`src/rtl/lib_pkg.sv`:
```
// Shared types and constants for the instruction-fetch front end.
// Latency: none (types and helpers only).
// Backpressure: none (no datapath here).
package lib_pkg;

  typedef enum logic [1:0] {
    FS_INIT = 2'd0,
    FS_RUN  = 2'd1,
    FS_HALT = 2'd2
  } fetch_state_t;

  localparam int INST_BYTES = 4;

  // Saturating +1 for 32-bit event counters.
  function automatic logic [31:0] sat_inc32(input logic [31:0] v, input logic en);
    return (en && (v != 32'hFFFF_FFFF)) ? v + 32'd1 : v;
  endfunction

endpackage

```
`src/rtl/fetch_fifo.sv`:
```
// Synchronous prefetch FIFO holding {pc, instruction} pairs, with a same-cycle flush.
// Latency: a push is visible at the head the cycle after it is written; no bypass path.
// Backpressure: none internally; the producer's credit accounting guarantees space for every push.
module fetch_fifo
  import lib_pkg::*;
#(
  parameter  int PW    = 64,
  parameter  int DEPTH = 4,
  localparam int PTRW  = $clog2(DEPTH),
  localparam int CNTW  = $clog2(DEPTH + 1)
) (
  input  logic            clk,
  input  logic            reset_n,
  input  logic            i_flush,
  input  logic            i_push,
  input  logic [PW-1:0]   i_push_dat,
  input  logic            i_pop,
  output logic            o_vld,
  output logic [PW-1:0]   o_dat,
  output logic [CNTW-1:0] o_cnt
);

  logic [PW-1:0]   r_mem [DEPTH];
  logic [PTRW-1:0] r_wr_ptr;
  logic [PTRW-1:0] r_rd_ptr;
  logic [CNTW-1:0] r_cnt;
  logic            w_pop;

  // Popping an empty queue is a no-op.
  assign w_pop = i_pop & (r_cnt != '0);

  // Storage write; a flush suppresses the write of that cycle.
  always_ff @(posedge clk or negedge reset_n) begin
    if (!reset_n) begin
      for (int i = 0; i < DEPTH; i++) r_mem[i] <= '0;
    end else if (i_push && !i_flush) begin
      r_mem[r_wr_ptr] <= i_push_dat;
    end
  end

  // Pointers and occupancy; flush empties the queue regardless of push/pop.
  always_ff @(posedge clk or negedge reset_n) begin
    if (!reset_n) begin
      r_wr_ptr <= '0;
      r_rd_ptr <= '0;
      r_cnt    <= '0;
    end else if (i_flush) begin
      r_wr_ptr <= '0;
      r_rd_ptr <= '0;
      r_cnt    <= '0;
    end else begin
      if (i_push) r_wr_ptr <= r_wr_ptr + PTRW'(1);
      if (w_pop)  r_rd_ptr <= r_rd_ptr + PTRW'(1);
      r_cnt <= r_cnt + CNTW'(i_push) - CNTW'(w_pop);
    end
  end

  assign o_vld = (r_cnt != '0);
  assign o_dat = r_mem[r_rd_ptr];
  assign o_cnt = r_cnt;

  // A push into a full queue means the upstream credit accounting is broken.
  assert property (@(posedge clk) disable iff (!reset_n)
    !(i_push && !i_flush && (r_cnt == CNTW'(DEPTH))));

endmodule

```
`src/rtl/riscv_fetch_queue.sv`:
```
// Instruction-fetch front end: valid/ready imem port, in-order tag queue, prefetch FIFO, redirect flush.
// Latency: 1 cycle from imem response to inst_valid (no bypass); INIT spends one cycle before the first request.
// Backpressure: inst_ready low fills the FIFO; requests stop by credit (reads in flight + FIFO occupancy).
// Optional build macro FETCHQ_PERF_CNT_EN adds saturating perf_fetched/perf_dropped/perf_stall outputs.
module riscv_fetch_queue
  import lib_pkg::*;
#(
  parameter int WIDTH   = 32,
  parameter int IADDR   = 16,
  parameter int DEPTH   = 4,
  parameter int MAX_OUT = 2
) (
  input  logic             clk,
  input  logic             reset_n,
  input  logic [WIDTH-1:0] init_pc,
  input  logic             halt,
  input  logic             redirect,
  input  logic [WIDTH-1:0] redirect_pc,
  output logic             imem_req_valid,
  input  logic             imem_req_ready,
  output logic [IADDR-1:0] imem_addr,
  input  logic             imem_rsp_valid,
  input  logic [WIDTH-1:0] imem_rsp_data,
  output logic             inst_valid,
  input  logic             inst_ready,
  output logic [WIDTH-1:0] inst_data,
  output logic [WIDTH-1:0] inst_pc,
  output logic             busy
`ifdef FETCHQ_PERF_CNT_EN
  ,
  output logic [31:0]      perf_fetched,
  output logic [31:0]      perf_dropped,
  output logic [31:0]      perf_stall
`endif
);

  localparam int CW   = $clog2(MAX_OUT + 1);
  localparam int CNTW = $clog2(DEPTH + 1);
  localparam int TW   = (MAX_OUT > 1) ? $clog2(MAX_OUT) : 1;

  fetch_state_t     r_state;
  logic [WIDTH-1:0] r_pc;
  logic [CW-1:0]    r_out;
  logic [CW-1:0]    r_drop;
  logic [WIDTH-1:0] r_tag [MAX_OUT];
  logic [TW-1:0]    r_tag_rd;
  logic [TW-1:0]    r_tag_wr;

  logic [CNTW-1:0]    w_cnt;
  logic [2*WIDTH-1:0] w_head;
  logic               w_credit_ok;
  logic               w_fire;
  logic               w_redir;
  logic               w_rsp_stale;
  logic               w_rsp_live;
  logic               w_rsp_any;
  logic               w_push;
  logic               w_pop;
  logic [1:0]         w_unused_pc_lsb;

  function automatic logic [TW-1:0] tag_inc(input logic [TW-1:0] p);
    return (p == TW'(MAX_OUT - 1)) ? '0 : p + TW'(1);
  endfunction

  // Every read in flight (live or stale) holds a memory slot; every live read also reserves a FIFO slot.
  assign w_credit_ok = ((32'(r_out) + 32'(r_drop)) < 32'(MAX_OUT)) &&
                       ((32'(w_cnt) + 32'(r_out)) < 32'(DEPTH));
  assign imem_req_valid = (r_state == FS_RUN) & ~redirect & w_credit_ok;
  assign w_fire         = imem_req_valid & imem_req_ready;
  assign imem_addr      = r_pc[IADDR-1:0];

  // Halt beats redirect; redirect only acts while running.
  assign w_redir     = redirect & (r_state == FS_RUN) & ~halt;
  // Stale responses drain first because memory answers in order.
  assign w_rsp_stale = imem_rsp_valid & (r_drop != '0);
  assign w_rsp_live  = imem_rsp_valid & (r_drop == '0) & (r_out != '0);
  assign w_rsp_any   = w_rsp_stale | w_rsp_live;
  assign w_push      = w_rsp_live & ~w_redir;
  assign w_pop       = inst_valid & inst_ready;

  assign w_unused_pc_lsb = redirect_pc[1:0];

  // Fetch FSM and program counter.
  always_ff @(posedge clk or negedge reset_n) begin
    if (!reset_n) begin
      r_state <= FS_INIT;
      r_pc    <= '0;
    end else begin
      case (r_state)
        FS_INIT: begin
          r_pc    <= init_pc;
          r_state <= FS_RUN;
        end
        FS_RUN: begin
          if (halt) r_state <= FS_HALT;
          if (w_redir)     r_pc <= {redirect_pc[WIDTH-1:2], 2'b00};
          else if (w_fire) r_pc <= r_pc + WIDTH'(INST_BYTES);
        end
        default: r_state <= r_state;
      endcase
    end
  end

  // Live/stale read counters; on redirect every live read becomes stale.
  always_ff @(posedge clk or negedge reset_n) begin
    if (!reset_n) begin
      r_out  <= '0;
      r_drop <= '0;
    end else if (w_redir) begin
      r_out  <= '0;
      r_drop <= r_drop + r_out - CW'(w_rsp_any);
    end else begin
      r_out  <= r_out + CW'(w_fire) - CW'(w_rsp_live);
      r_drop <= r_drop - CW'(w_rsp_stale);
    end
  end

  // Tag ring remembering the PC of each live read; stale reads never consult it.
  always_ff @(posedge clk or negedge reset_n) begin
    if (!reset_n) begin
      for (int i = 0; i < MAX_OUT; i++) r_tag[i] <= '0;
      r_tag_rd <= '0;
      r_tag_wr <= '0;
    end else if (w_redir) begin
      r_tag_rd <= '0;
      r_tag_wr <= '0;
    end else begin
      if (w_fire) begin
        r_tag[r_tag_wr] <= r_pc;
        r_tag_wr        <= tag_inc(r_tag_wr);
      end
      if (w_rsp_live) r_tag_rd <= tag_inc(r_tag_rd);
    end
  end

  fetch_fifo #(
    .PW    (2 * WIDTH),
    .DEPTH (DEPTH)
  ) u_fifo (
    .clk        (clk),
    .reset_n    (reset_n),
    .i_flush    (w_redir),
    .i_push     (w_push),
    .i_push_dat ({r_tag[r_tag_rd], imem_rsp_data}),
    .i_pop      (w_pop),
    .o_vld      (inst_valid),
    .o_dat      (w_head),
    .o_cnt      (w_cnt)
  );

  assign inst_pc   = w_head[2*WIDTH-1:WIDTH];
  assign inst_data = w_head[WIDTH-1:0];
  assign busy      = ((r_out | r_drop) != '0);

`ifdef FETCHQ_PERF_CNT_EN
  logic [31:0] r_perf_fetched;
  logic [31:0] r_perf_dropped;
  logic [31:0] r_perf_stall;

  // Event counters: delivered-to-FIFO reads, discarded responses, decode stall cycles.
  always_ff @(posedge clk or negedge reset_n) begin
    if (!reset_n) begin
      r_perf_fetched <= '0;
      r_perf_dropped <= '0;
      r_perf_stall   <= '0;
    end else begin
      r_perf_fetched <= sat_inc32(r_perf_fetched, w_push);
      r_perf_dropped <= sat_inc32(r_perf_dropped, imem_rsp_valid & ~w_push);
      r_perf_stall   <= sat_inc32(r_perf_stall, inst_valid & ~inst_ready);
    end
  end

  assign perf_fetched = r_perf_fetched;
  assign perf_dropped = r_perf_dropped;
  assign perf_stall   = r_perf_stall;
`endif

endmodule

```
`config.mk`:
```
export PLATFORM = ihp-sg13g2
export DESIGN_NAME = riscv_fetch_queue
export DESIGN_NICKNAME = d
export VERILOG_FILES = /design/src/rtl/lib_pkg.sv /design/src/rtl/fetch_fifo.sv /design/src/rtl/riscv_fetch_queue.sv
export SDC_FILE = /design/constraint.sdc
export NUM_CORES = 1
export LEC_CHECK = 0
export BUFFER_PORTS_ARGS = -buffer_cell sg13g2_buf_2
export CAP_MARGIN = 20
export CORE_MARGIN = 20
export CORE_UTILIZATION = 30
export CTS_CLUSTER_DIAMETER = 50
export CTS_CLUSTER_SIZE = 5
export DETAILED_ROUTE_END_ITERATION = 12
export MAX_ROUTING_LAYER = Metal4
export PLACE_DENSITY = 0.58
export REMOVE_ABC_BUFFERS = 1
export SLEW_MARGIN = 0
export SYNTH_ARGS = -nofsm -noshare
export SYNTH_HDL_FRONTEND = slang
export SYNTH_SLANG_ARGS = --single-unit
```
`constraint.sdc`:
```
create_clock -name clk -period 2.8 [get_ports clk]
set_clock_uncertainty 0.15 [all_clocks]
set_input_delay 0.28 -clock clk [delete_from_list [all_inputs] [get_ports clk]]
set_output_delay 0.28 -clock clk [all_outputs]
set_load 0.005 [all_outputs]
```
`ihp-sg13g2_excerpts/config.mk`:
```
# From ihp-sg13g2/config.mk (excerpt)
# A value set with ?= is a default, which the design's own settings replace.
export DONT_USE_CELLS += \
sg13g2_lgcp_1 \
sg13g2_sighold \
sg13g2_slgcp_1 \
sg13g2_dfrbp_2
export IO_PLACER_V ?= Metal2
export IO_PLACER_H ?= Metal3
export CORE_MARGIN ?= 17.5
export PLACE_DENSITY ?= 0.65
export MIN_ROUTING_LAYER    ?= Metal2
export MAX_ROUTING_LAYER    ?= Metal5
```
`ihp-sg13g2_excerpts/tech.lef`:
```
# From ihp-sg13g2/lef/sg13g2_tech.lef (excerpt)
LAYER Metal1
  TYPE ROUTING ;
  DIRECTION HORIZONTAL ;
  PITCH 0.42 ;
  WIDTH 0.16 ;
END Metal1
LAYER Metal2
  TYPE ROUTING ;
  DIRECTION VERTICAL ;
  PITCH 0.48 ;
  WIDTH 0.20 ;
END Metal2
LAYER Metal3
  TYPE ROUTING ;
  DIRECTION HORIZONTAL ;
  PITCH 0.42 ;
  WIDTH 0.20 ;
END Metal3
LAYER Metal4
  TYPE ROUTING ;
  DIRECTION VERTICAL ;
  PITCH 0.48 ;
  WIDTH 0.20 ;
END Metal4
LAYER Metal5
  TYPE ROUTING ;
  DIRECTION HORIZONTAL ;
  PITCH 0.42 ;
  WIDTH 0.20 ;
END Metal5
# From ihp-sg13g2/lef/sg13g2_stdcell.lef (excerpt)
SITE CoreSite
  CLASS CORE ;
  SIZE 0.48 BY 3.78 ;
END CoreSite
```
`ihp-sg13g2_excerpts/setRC.tcl`:
```
# From ihp-sg13g2/setRC.tcl (excerpt)
# kohm/um and pF/um, for estimates until the routed wires are extracted.
set_layer_rc -layer Metal2 -resistance 2.53519E-03 -capacitance 1.69121E-04
set_layer_rc -layer Metal3 -resistance 1.54329E-03 -capacitance 1.82832E-04
set_layer_rc -layer Metal4 -resistance 6.31424E-04 -capacitance 1.66454E-04
set_layer_rc -layer Metal5 -resistance 6.84051E-04 -capacitance 8.57431E-05
set_wire_rc -signal -resistance 2.07259E-03 -capacitance 1.73072E-04
set_wire_rc -clock -resistance 2.48603E-03 -capacitance 1.44812E-04
```
`ihp-sg13g2_excerpts/cells.lib`:
```
/* Parts of the Liberty data used for synthesis and timing (excerpt, values as in the source). It
   holds, for a selection of cell families, the type with the most instances after synthesis of the
   first run. It also covers part of the worst setup path after synthesis of the first run. Delay
   tables are given for some arcs of that path. Further tables are examples, with their first few
   index points only. Other cells, attributes and tables are omitted. */
/* ihp-sg13g2/lib/sg13g2_stdcell_typ_1p20V_25C.lib */
library (sg13g2_stdcell_typ_1p20V_25C) {
  delay_model : table_lookup;
  capacitive_load_unit (1,pf);
  leakage_power_unit : "1pW";
  time_unit : "1ns";
  voltage_unit : "1V";
  nom_temperature : 25;
  nom_voltage : 1.2;
  operating_conditions (sg13g2_stdcell_typ_1p20V_25C) {
    process : 1;
    temperature : 25;
    voltage : 1.2;
  }
  lu_table_template (TIMING_DELAY_7x7ds1) {
    variable_1 : input_net_transition;
    variable_2 : total_output_net_capacitance;
  }
  power_lut_template (passive_POWER_7x1ds1) {
    variable_1 : input_transition_time;
  }
  cell (sg13g2_a21oi_1) {
    area : 9.072;
    cell_leakage_power : 114.477;
    pin (Y) {
      direction : "output";
      function : "!((A1*A2)+B1)";
      max_capacitance : 0.3;
    }
    pin (A1) {
      direction : "input";
      capacitance : 0.00301392;
    }
    pin (A2) {
      direction : "input";
      capacitance : 0.00304949;
    }
    pin (B1) {
      direction : "input";
      capacitance : 0.00287829;
    }
  }
  cell (sg13g2_buf_1) {
    area : 7.2576;
    pin (X) {
      direction : "output";
      function : "A";
      max_capacitance : 0.3;
      timing () {
        related_pin : "A";
        timing_sense : positive_unate;
        timing_type : combinational;
        cell_rise (TIMING_DELAY_7x7ds1) {
          index_1 ("0.0186, 0.0966, 0.174, 0.3294, 0.6408, 1.263, 2.5074");
          index_2 ("0.001, 0.0234, 0.039, 0.0648, 0.108, 0.18, 0.3");
          values ( \
            "0.0497009, 0.115315, 0.158891, 0.230819, 0.350969, 0.551218, 0.884669", \
            "0.0829743, 0.149228, 0.192875, 0.26469, 0.385024, 0.585176, 0.91895", \
            "0.103788, 0.170779, 0.214343, 0.286279, 0.406452, 0.606907, 0.940268", \
            "0.132908, 0.202704, 0.246186, 0.317797, 0.437829, 0.63809, 0.971759", \
            "0.172056, 0.249008, 0.292117, 0.363637, 0.483223, 0.683356, 1.01661", \
            "0.224761, 0.315172, 0.358203, 0.429152, 0.5489, 0.747993, 1.08054", \
            "0.295565, 0.406667, 0.45348, 0.525325, 0.64542, 0.845755, 1.1786" \
          );
        }
      }
    }
    pin (A) {
      direction : "input";
      capacitance : 0.00226339;
    }
  }
  cell (sg13g2_dfrbpq_1) {
    area : 48.9888;
    cell_leakage_power : 510.516;
    pin (Q) {
      direction : "output";
      function : "IQ";
      max_capacitance : 0.3;
      timing () {
        related_pin : "CLK";
        timing_sense : non_unate;
        timing_type : rising_edge;
        cell_rise (TIMING_DELAY_7x7ds1) {
          index_1 ("0.0186, 0.0966, 0.174, 0.3294, 0.6408, 1.263, 2.5074");
          index_2 ("0.001, 0.0234, 0.039, 0.0648, 0.108, 0.18, 0.3");
          values ( \
            "0.156312, 0.221556, 0.264872, 0.336742, 0.456284, 0.655461, 0.98727", \
            "0.193883, 0.259702, 0.303134, 0.374646, 0.494267, 0.693571, 1.02603", \
            "0.219552, 0.28525, 0.328671, 0.400172, 0.519756, 0.718981, 1.05283", \
            "0.258003, 0.323679, 0.367198, 0.438686, 0.558207, 0.75734, 1.0894", \
            "0.313349, 0.378983, 0.422406, 0.494019, 0.613563, 0.812697, 1.14462", \
            "0.389671, 0.455303, 0.498808, 0.570266, 0.689911, 0.889149, 1.22102", \
            "0.492522, 0.55849, 0.601935, 0.673454, 0.793027, 0.992345, 1.32417" \
          );
        }
      }
    }
    pin (CLK) {
      direction : "input";
      capacitance : 0.00276968;
      internal_power () {
        rise_power (passive_POWER_7x1ds1) {
          index_1 ("0.0186, 0.0966");
          values ( \
            "0.0110468, 0.0106605" \
          );
        }
      }
    }
    pin (D) {
      direction : "input";
      capacitance : 0.00141962;
    }
    pin (RESET_B) {
      direction : "input";
      capacitance : 0.00508666;
    }
    ff (IQ,IQN) {
      clear : "RESET_B'";
      clocked_on : "CLK";
      next_state : "D";
    }
  }
  cell (sg13g2_mux2_1) {
    area : 18.144;
    cell_leakage_power : 246.339;
    pin (X) {
      direction : "output";
      function : "(!S*A0)+(S*A1)";
      max_capacitance : 0.3;
    }
    pin (A0) {
      direction : "input";
      capacitance : 0.00278055;
    }
    pin (A1) {
      direction : "input";
      capacitance : 0.00288461;
    }
    pin (S) {
      direction : "input";
      capacitance : 0.00505031;
    }
  }
  cell (sg13g2_nand2_1) {
    area : 7.2576;
    cell_leakage_power : 81.2456;
    pin (Y) {
      direction : "output";
      function : "!(A*B)";
      max_capacitance : 0.3;
    }
    pin (A) {
      direction : "input";
      capacitance : 0.00288593;
    }
    pin (B) {
      direction : "input";
      capacitance : 0.00297812;
    }
  }
  cell (sg13g2_o21ai_1) {
    area : 9.072;
    cell_leakage_power : 126.64;
    pin (Y) {
      direction : "output";
      function : "!((A1+A2)*B1)";
      max_capacitance : 0.3;
    }
    pin (A1) {
      direction : "input";
      capacitance : 0.00337155;
    }
    pin (A2) {
      direction : "input";
      capacitance : 0.0033406;
    }
    pin (B1) {
      direction : "input";
      capacitance : 0.00320963;
    }
  }
}
```
# Word-level counts from Yosys, hierarchy flattened
# Cells that the tools add are included.
# classes
bitwise_logic	20
n_reduce_logical	19
mux	30
order_cmp	8
n_addsub	14
eq_ne	3
# op_table
cell	count
bitwise mux 256 bit	1
2-to-1 mux 32 bit	6
2-to-1 mux 64 bit	3
binary-select mux 64 bit (select 2 bit)	1
demux 64 bit (select 2 bit)	1
bitwise mux 64 bit	1
one-hot mux 32 bit (2 select lines)	1
adder 32 x 3 -> 32 bit (second input constant)	1
demux 32 bit (select 1 bit)	1
nonzero test 2 bit	8
2-to-1 mux 2 bit	7
bitwise AND 1 bit	11
greater-or-equal comparator 3 bit (second input constant)	2
2-to-1 mux 1 bit	6
inverter 2 -> 3 bit	2
AND reduction 2 bit	3
subtractor 2 x 1 -> 2 bit	3
adder 2 x 1 -> 2 bit (second input constant)	2
adder 3 x 2 -> 4 bit	1
greater-or-equal comparator 2 bit (second input constant)	2
logical AND 1 bit	4
zero test 2 bit	2
less-than comparator 4 x 3 -> 1 bit (second input constant)	1
inverter 1 -> 2 bit	2
other kinds (19)	22
# totals
reg_bits	367
in_bits	103
output_inout_bits	83
word_cells	109

# Depth between registers and ports, before layout
# Gate-level depths: netlist of the first run.
# logic_depth
word_depth	8
ltp_mapped	11
ltp_nobuf	5

# Modules after synthesis
# Synthesis of the first run repeated with hierarchy kept, for this count alone.
# unflattened
hier_cells	1253
hier_area_um2	32391.8
# modules_own_cells
module	seq_area_each_um2	n_inst	cells_each	area_per_inst_um2
fetch_fifo	12884.1	1	673	21722.0
riscv_fetch_queue	5094.8	1	580	10669.8

# Least setup slack after synthesis of the first run
# No wires, ideal clock.
# synth_timing
path_type	register to output
startpoint	register u_fifo.r_rd_ptr[0]
endpoint	output port inst_data[24]
path_buffers	3
path_slack_ns	1.200
required_ns	2.370
arrival_ns	1.170
path_stages_with_launch	5
cell_sequence	dfrbpq_1 > buf_1 > buf_1 > buf_1 > mux4_1
# synth_via
elab_chain_len	4
# synth_lines
item	line_no	rtl
from (decl)	fetch_fifo.sv:25	logic [PTRW-1:0] r_rd_ptr;
from (signal assigned)	fetch_fifo.sv:53	if (w_pop) r_rd_ptr <= r_rd_ptr + PTRW'(1);
inverter 2 -> 3 bit (not written as such)	fetch_fifo.sv:59	assign o_dat = r_mem[r_rd_ptr];
binary-select mux 64 bit (select 2 bit)	fetch_fifo.sv:59	
2-to-1 mux 64 bit (not written as such) (2 in series)	fetch_fifo.sv:59	
to (decl)	riscv_fetch_queue.sv:26	output logic [WIDTH-1:0] inst_data,
# Every way passes these cells. The select of a mux whose other input is x is not followed.

# Worst setup path after layout of the first run
# layout_timing
startpoint	input port halt
endpoint	register r_pc[19]
# layout_via
elab_chain_len	4
elab_cells_between_ends	6
cone_classes	eq/ne (1); mux (2); bitwise (2); reduce/logical (1)
# layout_lines
item	line_no	rtl
from (decl)	riscv_fetch_queue.sv:16	input logic halt,
inverter 1 bit (*)	riscv_fetch_queue.sv:73	assign w_redir = redirect & (r_state == FS_RUN) & ~halt;
bitwise AND 1 bit (*)	riscv_fetch_queue.sv:73	
2-to-1 mux 32 bit / inequality test 3 x 2 -> 1 bit (equally long branches)	n/a	
one-hot mux 32 bit (2 select lines) / AND reduction 2 bit (equally long branches)	n/a	
to (signal assigned)	riscv_fetch_queue.sv:91	r_pc <= init_pc;
to (signal assigned)	riscv_fetch_queue.sv:96	if (w_redir) r_pc <= {redirect_pc[WIDTH-1:2], 2'b00};
to (signal assigned)	riscv_fetch_queue.sv:97	else if (w_fire) r_pc <= r_pc + WIDTH'(INST_BYTES);
to (decl)	riscv_fetch_queue.sv:42	logic [WIDTH-1:0] r_pc;
# Mark *: on every way between the ends. The rest lies on a longest branch, timed or not.
# A chain may end at the register's enable or synchronous reset.

# The excerpt's cells in the synthesized netlist of the first run
# synth_cells_by_type
cell_type	count	total_area_um2
dfrbpq_1	367	17978.9
mux2_1	191	3465.5
o21ai_1	135	1224.7
nand2_1	118	856.4
a21oi_1	91	825.6
buf_1	71	515.3
other types (31)	473	6638.1
total	1446	31504.4

# Cell delays on the worst setup path before layout of the first run
# No wires, ideal clock.
# synth_path_start
path_type	register to output
launch_clk_at_ns	0.0000
# synth_path_arcs
cell_type	arc	edge_in_out	input_slew_ns	load_pF	cell_delay_ns
dfrbpq_1	CLK to Q	rise to rise	0.0000	0.0023	0.1511
buf_1	A to X	rise to rise	0.0221	0.0069	0.0684
buf_1	A to X	rise to rise	0.0383	0.0612	0.2294
buf_1	A to X	rise to rise	0.2564	0.0983	0.3962
mux4_1	S0 to X	rise to fall	0.4064	0.0050	0.3250
# synth_path_end
arrival_ns	1.1701
required_ns	2.3700
path_slack_ns	1.1999

==> results.txt, run 1 <==
----------------------------------------------------
[Setup path]
  Worst R2R Path Depth ... 8
  Startpoint of the lowest-slack register-to-register path ... r_state[0]$_DFFE_PN0P_
  End of the worst register-to-register path ... r_pc[19]$_DFFE_PN0P_
  Delay-heaviest family, CP ... buffers and inverters
  Largest stage delay, worst path ... 410 ps
  CP Data Required Time ... 2870 ps
  Sort of element at the end of the critical path ... flip-flop
  Crit path launch ... halt
  Sort of element at the start of the critical path ... primary input
  Data arrival time of the worst path ... 2440 ps
  Maximum fanout along the worst path ... 8
  Stages on the worst setup path ... 10
  Ordered cell list for the critical path ... dlygate4sd3_1, buf_2, nor2b_1, buf_1, o21ai_1, o21ai_1, buf_1, nand3_1, nand4_1, dlygate4sd3_1
  Critical path buffers and inverters ... 5
  Critical Setup Path Class ... primary input to flip-flop
  Critical-path cell with the highest stage delay ... sg13g2_o21ai_1
  R2r setup slk ... 440 ps

[Detailed routing]
  Total length of routed wires ... 67.5 mm
  Detailed Route Iter0 Violations ... 507
  Total Metal3 wirelength after detailed routing ... 31.4 mm
  Wire per inst ... 36.0 µm
  Metal4 Wirelength ... 957 µm
  Highest routed metal layer ... Metal4
  Number of vias per cell after detailed routing ... 6.64
  Total DRC errors in the routed layout ... 0
  WL Metal2 ... 35.1 mm
  Total via count after detailed routing ... 12444
  Number of nets still failing antenna checks after routing ... 0
  Number of optimization iterations in the first detailed-route pass ... 4

[Global route]
  Wire length of the first global-routing pass ... 102 mm
  Antenna violations before repair ... 1
  Maximum number of pins on one net before global-route repair ... 17
  Grt total ovfl ... 0
  GR Util All Layers ... 9.19%
  Number of global-route vias before repair ... 13757

[Floorplan]
  Tap cells ... 0
  Vert. Die Dim ... 364 µm
  Standard-cell row count ... 85
  Die W ... 364 µm
  Std-Cell Core Area ... 104000 µm²
  # IOs ... 186
  Initial Util ... 30.3%
  Die footprint ... 133000 µm²

[Power]
  Pwr Density ... 525 nW/µm²
  Standby leakage power ... 4350 nW
  Worst vdd ir ... 0.0108 V
  Final Total Pwr ... 0.0207 W

[Logic synthesis]
  Synth Area per Inst ... 21.8 µm²
  Flip-flop and latch count after synthesis ... 367
  Register area share after synthesis ... 57.1%
  Yosys warning total ... 1
  Top_reg_cell synth ... sg13g2_dfrbpq_1
  Post-synthesis cell count ... 1446
  Netlist area before placement ... 31500 µm²
  Library cells used by synthesis ... 37

[Outcome]
  Result of the run ... finished, violations left
  Violations in the final reports ... max-fanout violations

[Clock tree]
  TritonCTS Buffers ... 98
  CTS H-tree depth ... 4
  CTS Sinks ... 367
  Clock root buffer ... sg13g2_buf_16
  Clock slew at reported path FFs ... 20 ps
  TritonCTS clock tree ... done
  Clock latency at the later pin of the worst-skew pair ... 340 ps
  Buffers from clock root to sink, at most ... 3

[Timing]
  RSZ-0062 raised after global routing ... no
  Count of endpoints failing hold in the final timing report ... 0
  Number of max-fanout violations in the final report ... 1
  Max frequency ... 422 MHz
  Number of pins with negative max-slew slack in the final report ... 0
  Period utilization ... 84.5%
  Shortest clock period the worst path allows after layout ... 2370 ps
  Relative slew slack ... 80.4%
  Setup-failing EPs final ... 0
  Transition time of the tightest slew-check pin ... 492 ps

[Placement]
  Routability congestion estimate from global placement ... 0.668
  HPWL after detailed placement ... 51.1 mm
  Placed Area ... 33400 µm²
  Count of input and output buffers ... 183

[Worst hold path]
  Hold depth ... 3
  Hold Path Origin ... redirect_pc[20]
  Worst hold path type ... primary input to flip-flop
  Hold EP ... r_pc[20]$_DFFE_PN0P_

[Final layout]
  Most used cells in the layout excluding fill and tap cells ... sg13g2_dfrbpq_1, sg13g2_buf_2, sg13g2_mux2_1
  Area Overhead vs Synth ... 25.3%
  Fraction of layout instances using a drive strength above 1 ... 18.4%
  Area of all placed cells without fillers ... 39500 µm²
  # nets final ... 1943
  Most common cell after layout, fill and taps aside ... sg13g2_dfrbpq_1

[Job]
  Max-cap violation count ... 0

----------------------------------------------------
cells by family after synthesis:
kind of cell | share of synthesized area [%]
and+or+nand+nor | 9.43
buffers and inverters | 5.12
AOI/OAI and AO/OA | 8.68
xor gates and xnor gates | 0.829
muxes | 18.9
DFF | 57.1
metal layers:
metal,vias up,global-route usage (%)
Metal1,6364,-
Metal2,5963,15.8
Metal3,117,11.2
Metal4,0,0.0735
Metal5,-,-
registers in the layout, indices dropped and copies added, names as in the netlist:
name and flops:
r_pc 32, u_fifo.r_rd_ptr 2, r_out 2, r_state 2, r_tag 64, r_tag_rd 1, u_fifo.o_cnt 3, u_fifo.r_wr_ptr 2
r_tag_wr 1, r_drop 2, u_fifo.r_mem 256
timing repair:
action / 4_1_cts / 5_1_grt
endpoints found under the hold margin: 138 / 1
resized for setup: 0 / 0
setup buffers: 0 / 0
hold buffers: 44 / 1
final cells by class:
type | instances | area (µm²)
Antenna cell | 1 | 5.44
Fill cell | 6228 | 64500
Clock inverter | 14 | 87.1
Inverter | 40 | 218
Sequential cell | 367 | 18000
Timing Repair Buffer | 437 | 4010
Multi-Input combinational cell | 896 | 11900
Clock buffer | 119 | 5270
worst reg2reg max path: stages, from the launching register on:
cell	delay (ps)
sg13g2_dfrbpq_1	220
sg13g2_buf_1	200
sg13g2_inv_1	170
sg13g2_o21ai_1	400
sg13g2_o21ai_1	290
sg13g2_buf_1	220
sg13g2_nand3_1	90
sg13g2_nand4_1	110
sg13g2_dlygate4sd3_1	390
power breakdown:
group	internal [W]	switching [W]	total, W
combinational	0.00209	0.00141	0.00351
clock	0.00601	0.00215	0.00816
sequential	0.00861	0.000427	0.00904
synthesized netlist by cell type, types with 2 or more instances:
cell | number | area [µm²]
sg13g2_buf_8 | 6 | 142
sg13g2_xor2_1 | 3 | 43.5
sg13g2_nor4_2 | 4 | 87.1
sg13g2_nand2b_1 | 11 | 99.8
sg13g2_or3_1 | 4 | 50.8
sg13g2_nand2_2 | 2 | 21.8
sg13g2_buf_2 | 46 | 417
sg13g2_nand3b_1 | 3 | 38.1
sg13g2_nor2_2 | 2 | 21.8
sg13g2_or2_1 | 5 | 45.4
sg13g2_mux2_2 | 2 | 39.9
sg13g2_buf_1 | 71 | 515
sg13g2_a21oi_1 | 91 | 826
sg13g2_dfrbpq_1 | 367 | 18000
sg13g2_a221oi_1 | 21 | 305
sg13g2_nand4_1 | 27 | 294
sg13g2_nor2_1 | 61 | 443
sg13g2_nor4_1 | 10 | 109
sg13g2_mux2_1 | 191 | 3470
sg13g2_inv_1 | 40 | 218
sg13g2_nand2_1 | 118 | 856
sg13g2_and3_1 | 6 | 76.2
sg13g2_mux4_1 | 64 | 2440
sg13g2_nand3_1 | 25 | 227
sg13g2_nor3_1 | 10 | 90.7
sg13g2_xnor2_1 | 15 | 218
sg13g2_buf_4 | 19 | 276
sg13g2_a22oi_1 | 21 | 228
sg13g2_and4_1 | 3 | 43.5
sg13g2_nor2b_1 | 46 | 417
sg13g2_o21ai_1 | 135 | 1220
sg13g2_a21o_1 | 12 | 152
stage by stage:
stage / instances / hold WS [ps] / setup TNS (ps) / setup slack [ps] / util [%]
finish: 1874 / 25.9 / 0 / 433 / 38.0
global placement: 1695 / 121 / 0 / 591 / 32.1
CTS: 1872 / 0.942 / 0 / 439 / 38.0
floorplan: 1303 / 112 / -555230 / -3400 / -
detailed placement: 1695 / 125 / 0 / 562 / 32.1
global route: 1874 / 4.00 / 0 / 266 / 38.0
how the worst max path moves through the flow:
stage | to | slack (ps)
3_5_place_dp | u_fifo.r_mem[138]$_DFFE_PN0P_ | 560
2_1_floorplan | u_fifo.r_mem[192]$_DFFE_PN0P_ | -3400
3_3_place_gp | u_fifo.r_mem[142]$_DFFE_PN0P_ | 590
6_report | r_pc[19]$_DFFE_PN0P_ | 430
4_1_cts | r_pc[19]$_DFFE_PN0P_ | 440
5_1_grt | r_pc[19]$_DFFE_PN0P_ | 270
Power figures use the tool's default switching activity.
==> run 2, diff against run 1 <==
- clock period: 2.8 -> 2.4 ns (I/O delays scaled with it)
==> results.txt, run 2 (synthesis results as in run 1) <==
----------------------------------------------------
[Outcome]
  Result of the run ... finished, violations left
  Violations in the final reports ... max-fanout violations

[Detailed routing]
  Wire per inst ... 35.9 µm
  Total via count after detailed routing ... 12705
  Number of optimization iterations in the first detailed-route pass ... 5
  Number of vias per cell after detailed routing ... 6.63
  Detailed Route Iter0 Violations ... 622
  Metal4 Wirelength ... 1.37 mm
  Number of nets still failing antenna checks after routing ... 0
  Total length of routed wires ... 68.9 mm
  Total DRC errors in the routed layout ... 0
  WL Metal2 ... 36.0 mm
  Total Metal3 wirelength after detailed routing ... 31.5 mm

[Power]
  Part of the power in registers ... 43.6%
  Cell-internal power ... 0.0195 W
  Standby leakage power ... 4340 nW
  Net switching power ... 0.00470 W
  Sw Ratio ... 19.4%
  Comb pwr share ... 17.0%
  Worst vdd ir ... 0.0137 V
  Pwr Density ... 606 nW/µm²
  Part of the total power dissipated in the clock network ... 39.4%

[Timing]
  Relative slew slack ... 81.8%
  Shortest clock period the worst path allows after layout ... 2170 ps
  RSZ-0062 raised after global routing ... no
  Count of endpoints failing hold in the final timing report ... 0
  Final setup slack of the worst path ... 228 ps
  Max frequency ... 460 MHz
  Number of max-fanout violations in the final report ... 1
  Number of pins with negative max-slew slack in the final report ... 0
  Setup_tns ... 0 ps
  Setup-failing EPs final ... 0
  Transition time of the tightest slew-check pin ... 457 ps
  Period utilization ... 90.5%

[Floorplan]
  Vert. Die Dim ... 364 µm
  Die footprint ... 133000 µm²
  Tap cells ... 0
  # IOs ... 186
  Standard-cell row count ... 85
  Die W ... 364 µm
  Std-Cell Core Area ... 104000 µm²
  Initial Util ... 30.3%

[Setup path]
  Sort of element at the start of the critical path ... primary input
  CP Data Required Time ... 2460 ps
  Critical Setup Path Class ... primary input to flip-flop
  Maximum fanout along the worst path ... 8
  R2r setup slk ... 250 ps
  Sort of element at the end of the critical path ... flip-flop
  Data arrival time of the worst path ... 2230 ps

[Placement]
  Count of input and output buffers ... 183
  HPWL after detailed placement ... 52.4 mm
  Routability congestion estimate from global placement ... 0.669
  Post-place setup slack ... 256 ps
  Placed cell count ... 1723

[Clock tree]
  CTS Sinks ... 367
  Cts hold-fix bufs ... 56
  Clock latency at the later pin of the worst-skew pair ... 330 ps
  # Post-CTS Setup Buffers ... 0
  CTS H-tree depth ... 4
  TritonCTS clock tree ... done
  Cells resized by post-CTS repair ... 0
  Buffers from clock root to sink, at most ... 3
  Clock root buffer ... sg13g2_buf_16
  TritonCTS Buffers ... 98
  Clock slew at reported path FFs ... 20 ps

[Worst hold path]
  Worst hold path type ... primary input to flip-flop

[Final layout]
  Largest registers ranked by flip-flop count ... u_fifo.r_mem: 256 flops, r_tag: 64 flops, r_pc: 32 flops
  Number of filler instances in the final layout ... 6196
  Largest register by flop count ... u_fifo.r_mem
  Fraction of layout instances using a drive strength above 1 ... 18.1%
  Most used cells in the layout excluding fill and tap cells ... sg13g2_dfrbpq_1, sg13g2_buf_1, sg13g2_buf_2
  # nets final ... 1988
  Post-route insts no fill ... 1917
  Area Overhead vs Synth ... 26.8%
  Largest register FFs ... 256
  # diodes ... 0
  Most common cell after layout, fill and taps aside ... sg13g2_dfrbpq_1

[Global route]
  GR Util All Layers ... 9.31%
  Number of global-route vias before repair ... 13764
  Antenna violations before repair ... 0
  Maximum number of pins on one net before global-route repair ... 17
  Wire length of the first global-routing pass ... 103 mm
  Grt total ovfl ... 0

[Job]
  Max-cap violation count ... 0

----------------------------------------------------
-- run 2: power groups by stage --
stage | clock network [W] | registers, W | logic [W]
2_1_floorplan | 0 | 0.0107 | 0.00300
3_3_place_gp | 0 | 0.0106 | 0.00410
3_5_place_dp | 0 | 0.0106 | 0.00415
4_1_cts | 0.00959 | 0.0106 | 0.00423
5_1_grt | 0.00987 | 0.0107 | 0.00452
6_report | 0.00953 | 0.0106 | 0.00412
-- run 2: path summary, 6_finish.rpt --
path / cells past startpoint / to / start
hold reg to reg: 2 / u_fifo.r_mem[166]$_DFFE_PN0P_ / u_fifo.r_mem[166]$_DFFE_PN0P_
setup / recovery: 9 / u_fifo.r_mem[13]$_DFFE_PN0P_ / imem_rsp_valid
setup reg to reg: 7 / r_pc[19]$_DFFE_PN0P_ / r_pc[12]$_DFFE_PN0P_
max in group asynchronous: 5 / u_fifo.r_mem[248]$_DFFE_PN0P_ / reset_n
hold / removal: 4 / r_pc[9]$_DFFE_PN0P_ / init_pc[9]
min in group asynchronous: 2 / u_fifo.r_mem[109]$_DFFE_PN0P_ / reset_n
-- run 2: metal layers --
| layer | global-route usage (%) | vias to the layer above | share of wire (%) |
|---|---|---|---|
| Metal5 | - | - | 0 |
| Metal4 | 0.125 | 0 | 2.0 |
| Metal3 | 11.2 | 217 | 46 |
| Metal2 | 16.1 | 6046 | 52 |
| Metal1 | - | 6442 | - |
-- run 2: stage by stage --
| step | hold slack [ps] | total power (W) | cell area, µm² | utilization (%) |
|---|---|---|---|---|
| 2_1_floorplan | 112 | 0.0137 | 30100 | - |
| 6_report | 46.9 | 0.0242 | 40000 | 38.4 |
| 4_1_cts | 1.17 | 0.0244 | 39900 | 38.3 |
| 3_5_place_dp | 128 | 0.0148 | 33600 | 32.3 |
| 3_3_place_gp | 122 | 0.0147 | 33600 | 32.3 |
| 5_1_grt | 4.08 | 0.0251 | 40000 | 38.4 |
-- run 2: worst max-delay path, stage by stage --
cell	delay (ps)
sg13g2_dlygate4sd3_1	360
sg13g2_buf_2	100
sg13g2_nand2b_1	150
sg13g2_nor3_1	360
sg13g2_nand4_1	320
sg13g2_buf_8	170
sg13g2_buf_1	150
sg13g2_buf_1	200
sg13g2_mux2_1	180
-- run 2: cell type report --
cell class              count  area (µm²)  area share, %
clock inverters            14        92.5          0.232
repair buffers            482        4510           11.3
inverters                  40         218          0.545
clock buffers             118        5240           13.1
flip-flops and latches    367       18000           45.0
multi-input cells         896       11900           29.8
==> run 3, diff against run 2 <==
- REMOVE_ABC_BUFFERS: 1 -> default
- TNS_END_PERCENT: default -> 100
==> results.txt, run 3 (synthesis results as in run 1) <==
----------------------------------------------------
[Clock tree]
  Buffers from clock root to sink, at most ... 3
  Clock slew at reported path FFs ... 20 ps
  # Post-CTS Setup Buffers ... 0
  Clock latency at the later pin of the worst-skew pair ... 330 ps
  Clock root buffer ... sg13g2_buf_16
  CTS Sinks ... 367
  TritonCTS clock tree ... done
  Cts hold-fix bufs ... 62
  TritonCTS Buffers ... 98
  CTS H-tree depth ... 4
  Cells resized by post-CTS repair ... 0

[Floorplan]
  Standard-cell row count ... 85
  Std-Cell Core Area ... 104000 µm²
  Die W ... 364 µm
  Initial Util ... 30.3%
  Vert. Die Dim ... 364 µm
  Die footprint ... 133000 µm²
  # IOs ... 186
  Tap cells ... 0

[Detailed routing]
  Wire per inst ... 34.7 µm
  Total length of routed wires ... 66.1 mm
  Detailed Route Iter0 Violations ... 563
  Number of optimization iterations in the first detailed-route pass ... 4
  Number of nets still failing antenna checks after routing ... 0
  Total DRC errors in the routed layout ... 0
  Number of vias per cell after detailed routing ... 6.56
  Total via count after detailed routing ... 12489

[Power]
  Worst vdd ir ... 0.00643 V
  Standby leakage power ... 4340 nW
  Pwr Density ... 605 nW/µm²

[Timing]
  Count of endpoints failing hold in the final timing report ... 0
  RSZ-0062 raised after global routing ... no
  Setup-failing EPs final ... 0
  Period utilization ... 93.7%
  Relative slew slack ... 79.2%
  Number of max-fanout violations in the final report ... 1
  Max frequency ... 445 MHz
  Number of pins with negative max-slew slack in the final report ... 0
  Final setup slack of the worst path ... 151 ps
  Setup_tns ... 0 ps
  Shortest clock period the worst path allows after layout ... 2250 ps
  Transition time of the tightest slew-check pin ... 521 ps

[Job]
  Max-cap violation count ... 0

[Worst hold path]
  Worst hold path type ... primary input to flip-flop
  Hold depth ... 3

[Setup path]
  Data arrival time of the worst path ... 2310 ps
  Maximum fanout along the worst path ... 8
  Worst R2R Path Depth ... 10
  Sort of element at the end of the critical path ... flip-flop
  CP Data Required Time ... 2460 ps
  Critical Setup Path Class ... flip-flop to flip-flop
  Sort of element at the start of the critical path ... flip-flop

[Logic synthesis]
  Post-Synthesis Net Count ... 1549

[Final layout]
  Area Overhead vs Synth ... 26.4%
  Area taken by flip-flops and latches ... 18000 µm²
  Largest register FFs ... 256
  Final design utilization ... 38.3%
  # diodes ... 0
  Most common cell after layout, fill and taps aside ... sg13g2_dfrbpq_1
  Fraction of layout instances using a drive strength above 1 ... 18.1%
  Largest register by flop count ... u_fifo.r_mem
  Area of the multi-input gates ... 11900 µm²
  # nets final ... 1973
  Largest registers ranked by flip-flop count ... u_fifo.r_mem: 256 flops, r_tag: 64 flops, r_pc: 32 flops
  Number of filler instances in the final layout ... 6232
  Most used cells in the layout excluding fill and tap cells ... sg13g2_dfrbpq_1, sg13g2_buf_2, sg13g2_buf_1

[Global route]
  Maximum number of pins on one net before global-route repair ... 17
  Number of global-route vias before repair ... 13725
  Grt total ovfl ... 0
  Wire length of the first global-routing pass ... 101 mm
  GR Util All Layers ... 8.99%
  Antenna violations before repair ... 0

[Placement]
  HPWL after detailed placement ... 49.7 mm
  Count of input and output buffers ... 183
  Routability congestion estimate from global placement ... 0.689
  Post-place setup slack ... 421 ps

[Outcome]
  Result of the run ... finished, violations left
  Violations in the final reports ... max-fanout violations

----------------------------------------------------
run 3: changes by cell type in the layout (fill, tap and decap cells not counted):
cell	change
sg13g2_buf_1	-13
sg13g2_buf_4	-2
sg13g2_buf_8	-1
sg13g2_inv_1	+3
run 3: cell type report:
type / instances / share of cell area (%)
Clock inverter: 17 / 0.273
Inverter: 40 / 0.547
Clock buffer: 117 / 13.1
Timing Repair Buffer: 467 / 11.0
Sequential cell: 367 / 45.1
Multi-Input combinational cell: 896 / 29.9
run 3: metal layers:
layer   GRT usage [%]  vias to the layer above  wire [µm]
Metal1              -                     6430          -
Metal2           14.5                     5870      32100
Metal3           11.6                      189      32600
Metal4          0.118                        0       1390
Metal5              -                        -          0
run 3: power by group:
part           total, W  internal (W)  switching (W)
sequential       0.0105        0.0100       0.000498
combinational   0.00411       0.00246        0.00165
clock           0.00945       0.00695        0.00249
total            0.0241        0.0195        0.00464
run 3: critical path, stage by stage (launching register included):
cell and delay (ps):
sg13g2_dfrbpq_1 210, sg13g2_buf_1 220, sg13g2_inv_1 190, sg13g2_o21ai_1 120
sg13g2_buf_1 170, sg13g2_o21ai_1 140, sg13g2_buf_1 190, sg13g2_buf_1 150
sg13g2_nand3_1 70, sg13g2_nand4_1 110, sg13g2_dlygate4sd3_1 390
run 3: path summary, 6_finish.rpt:
path,to,startpoint,slack (ps)
setup reg to reg,r_pc[20]$_DFFE_PN0P_,r_state[0]$_DFFE_PN0P_,150
setup / recovery,r_pc[20]$_DFFE_PN0P_,r_state[0]$_DFFE_PN0P_,150
max in group asynchronous,r_tag[9]$_DFFE_PN0P_,reset_n,1250
hold / removal,r_pc[23]$_DFFE_PN0P_,init_pc[23],50
min in group asynchronous,u_fifo.r_mem[206]$_DFFE_PN0P_,reset_n,80
hold reg to reg,u_fifo.r_mem[184]$_DFFE_PN0P_,u_fifo.r_mem[184]$_DFFE_PN0P_,130
run 3: per-stage QoR:
step           hold slack, ps  cell area [µm²]  std cells  power, W
2_1_floorplan             112            31500       1446    0.0132
3_3_place_gp              121            33500       1708    0.0146
3_5_place_dp              126            33500       1708    0.0147
4_1_cts                  3.42            39800       1904    0.0243
5_1_grt                  14.0            39800       1904    0.0249
6_report                 45.2            39800       1904    0.0241
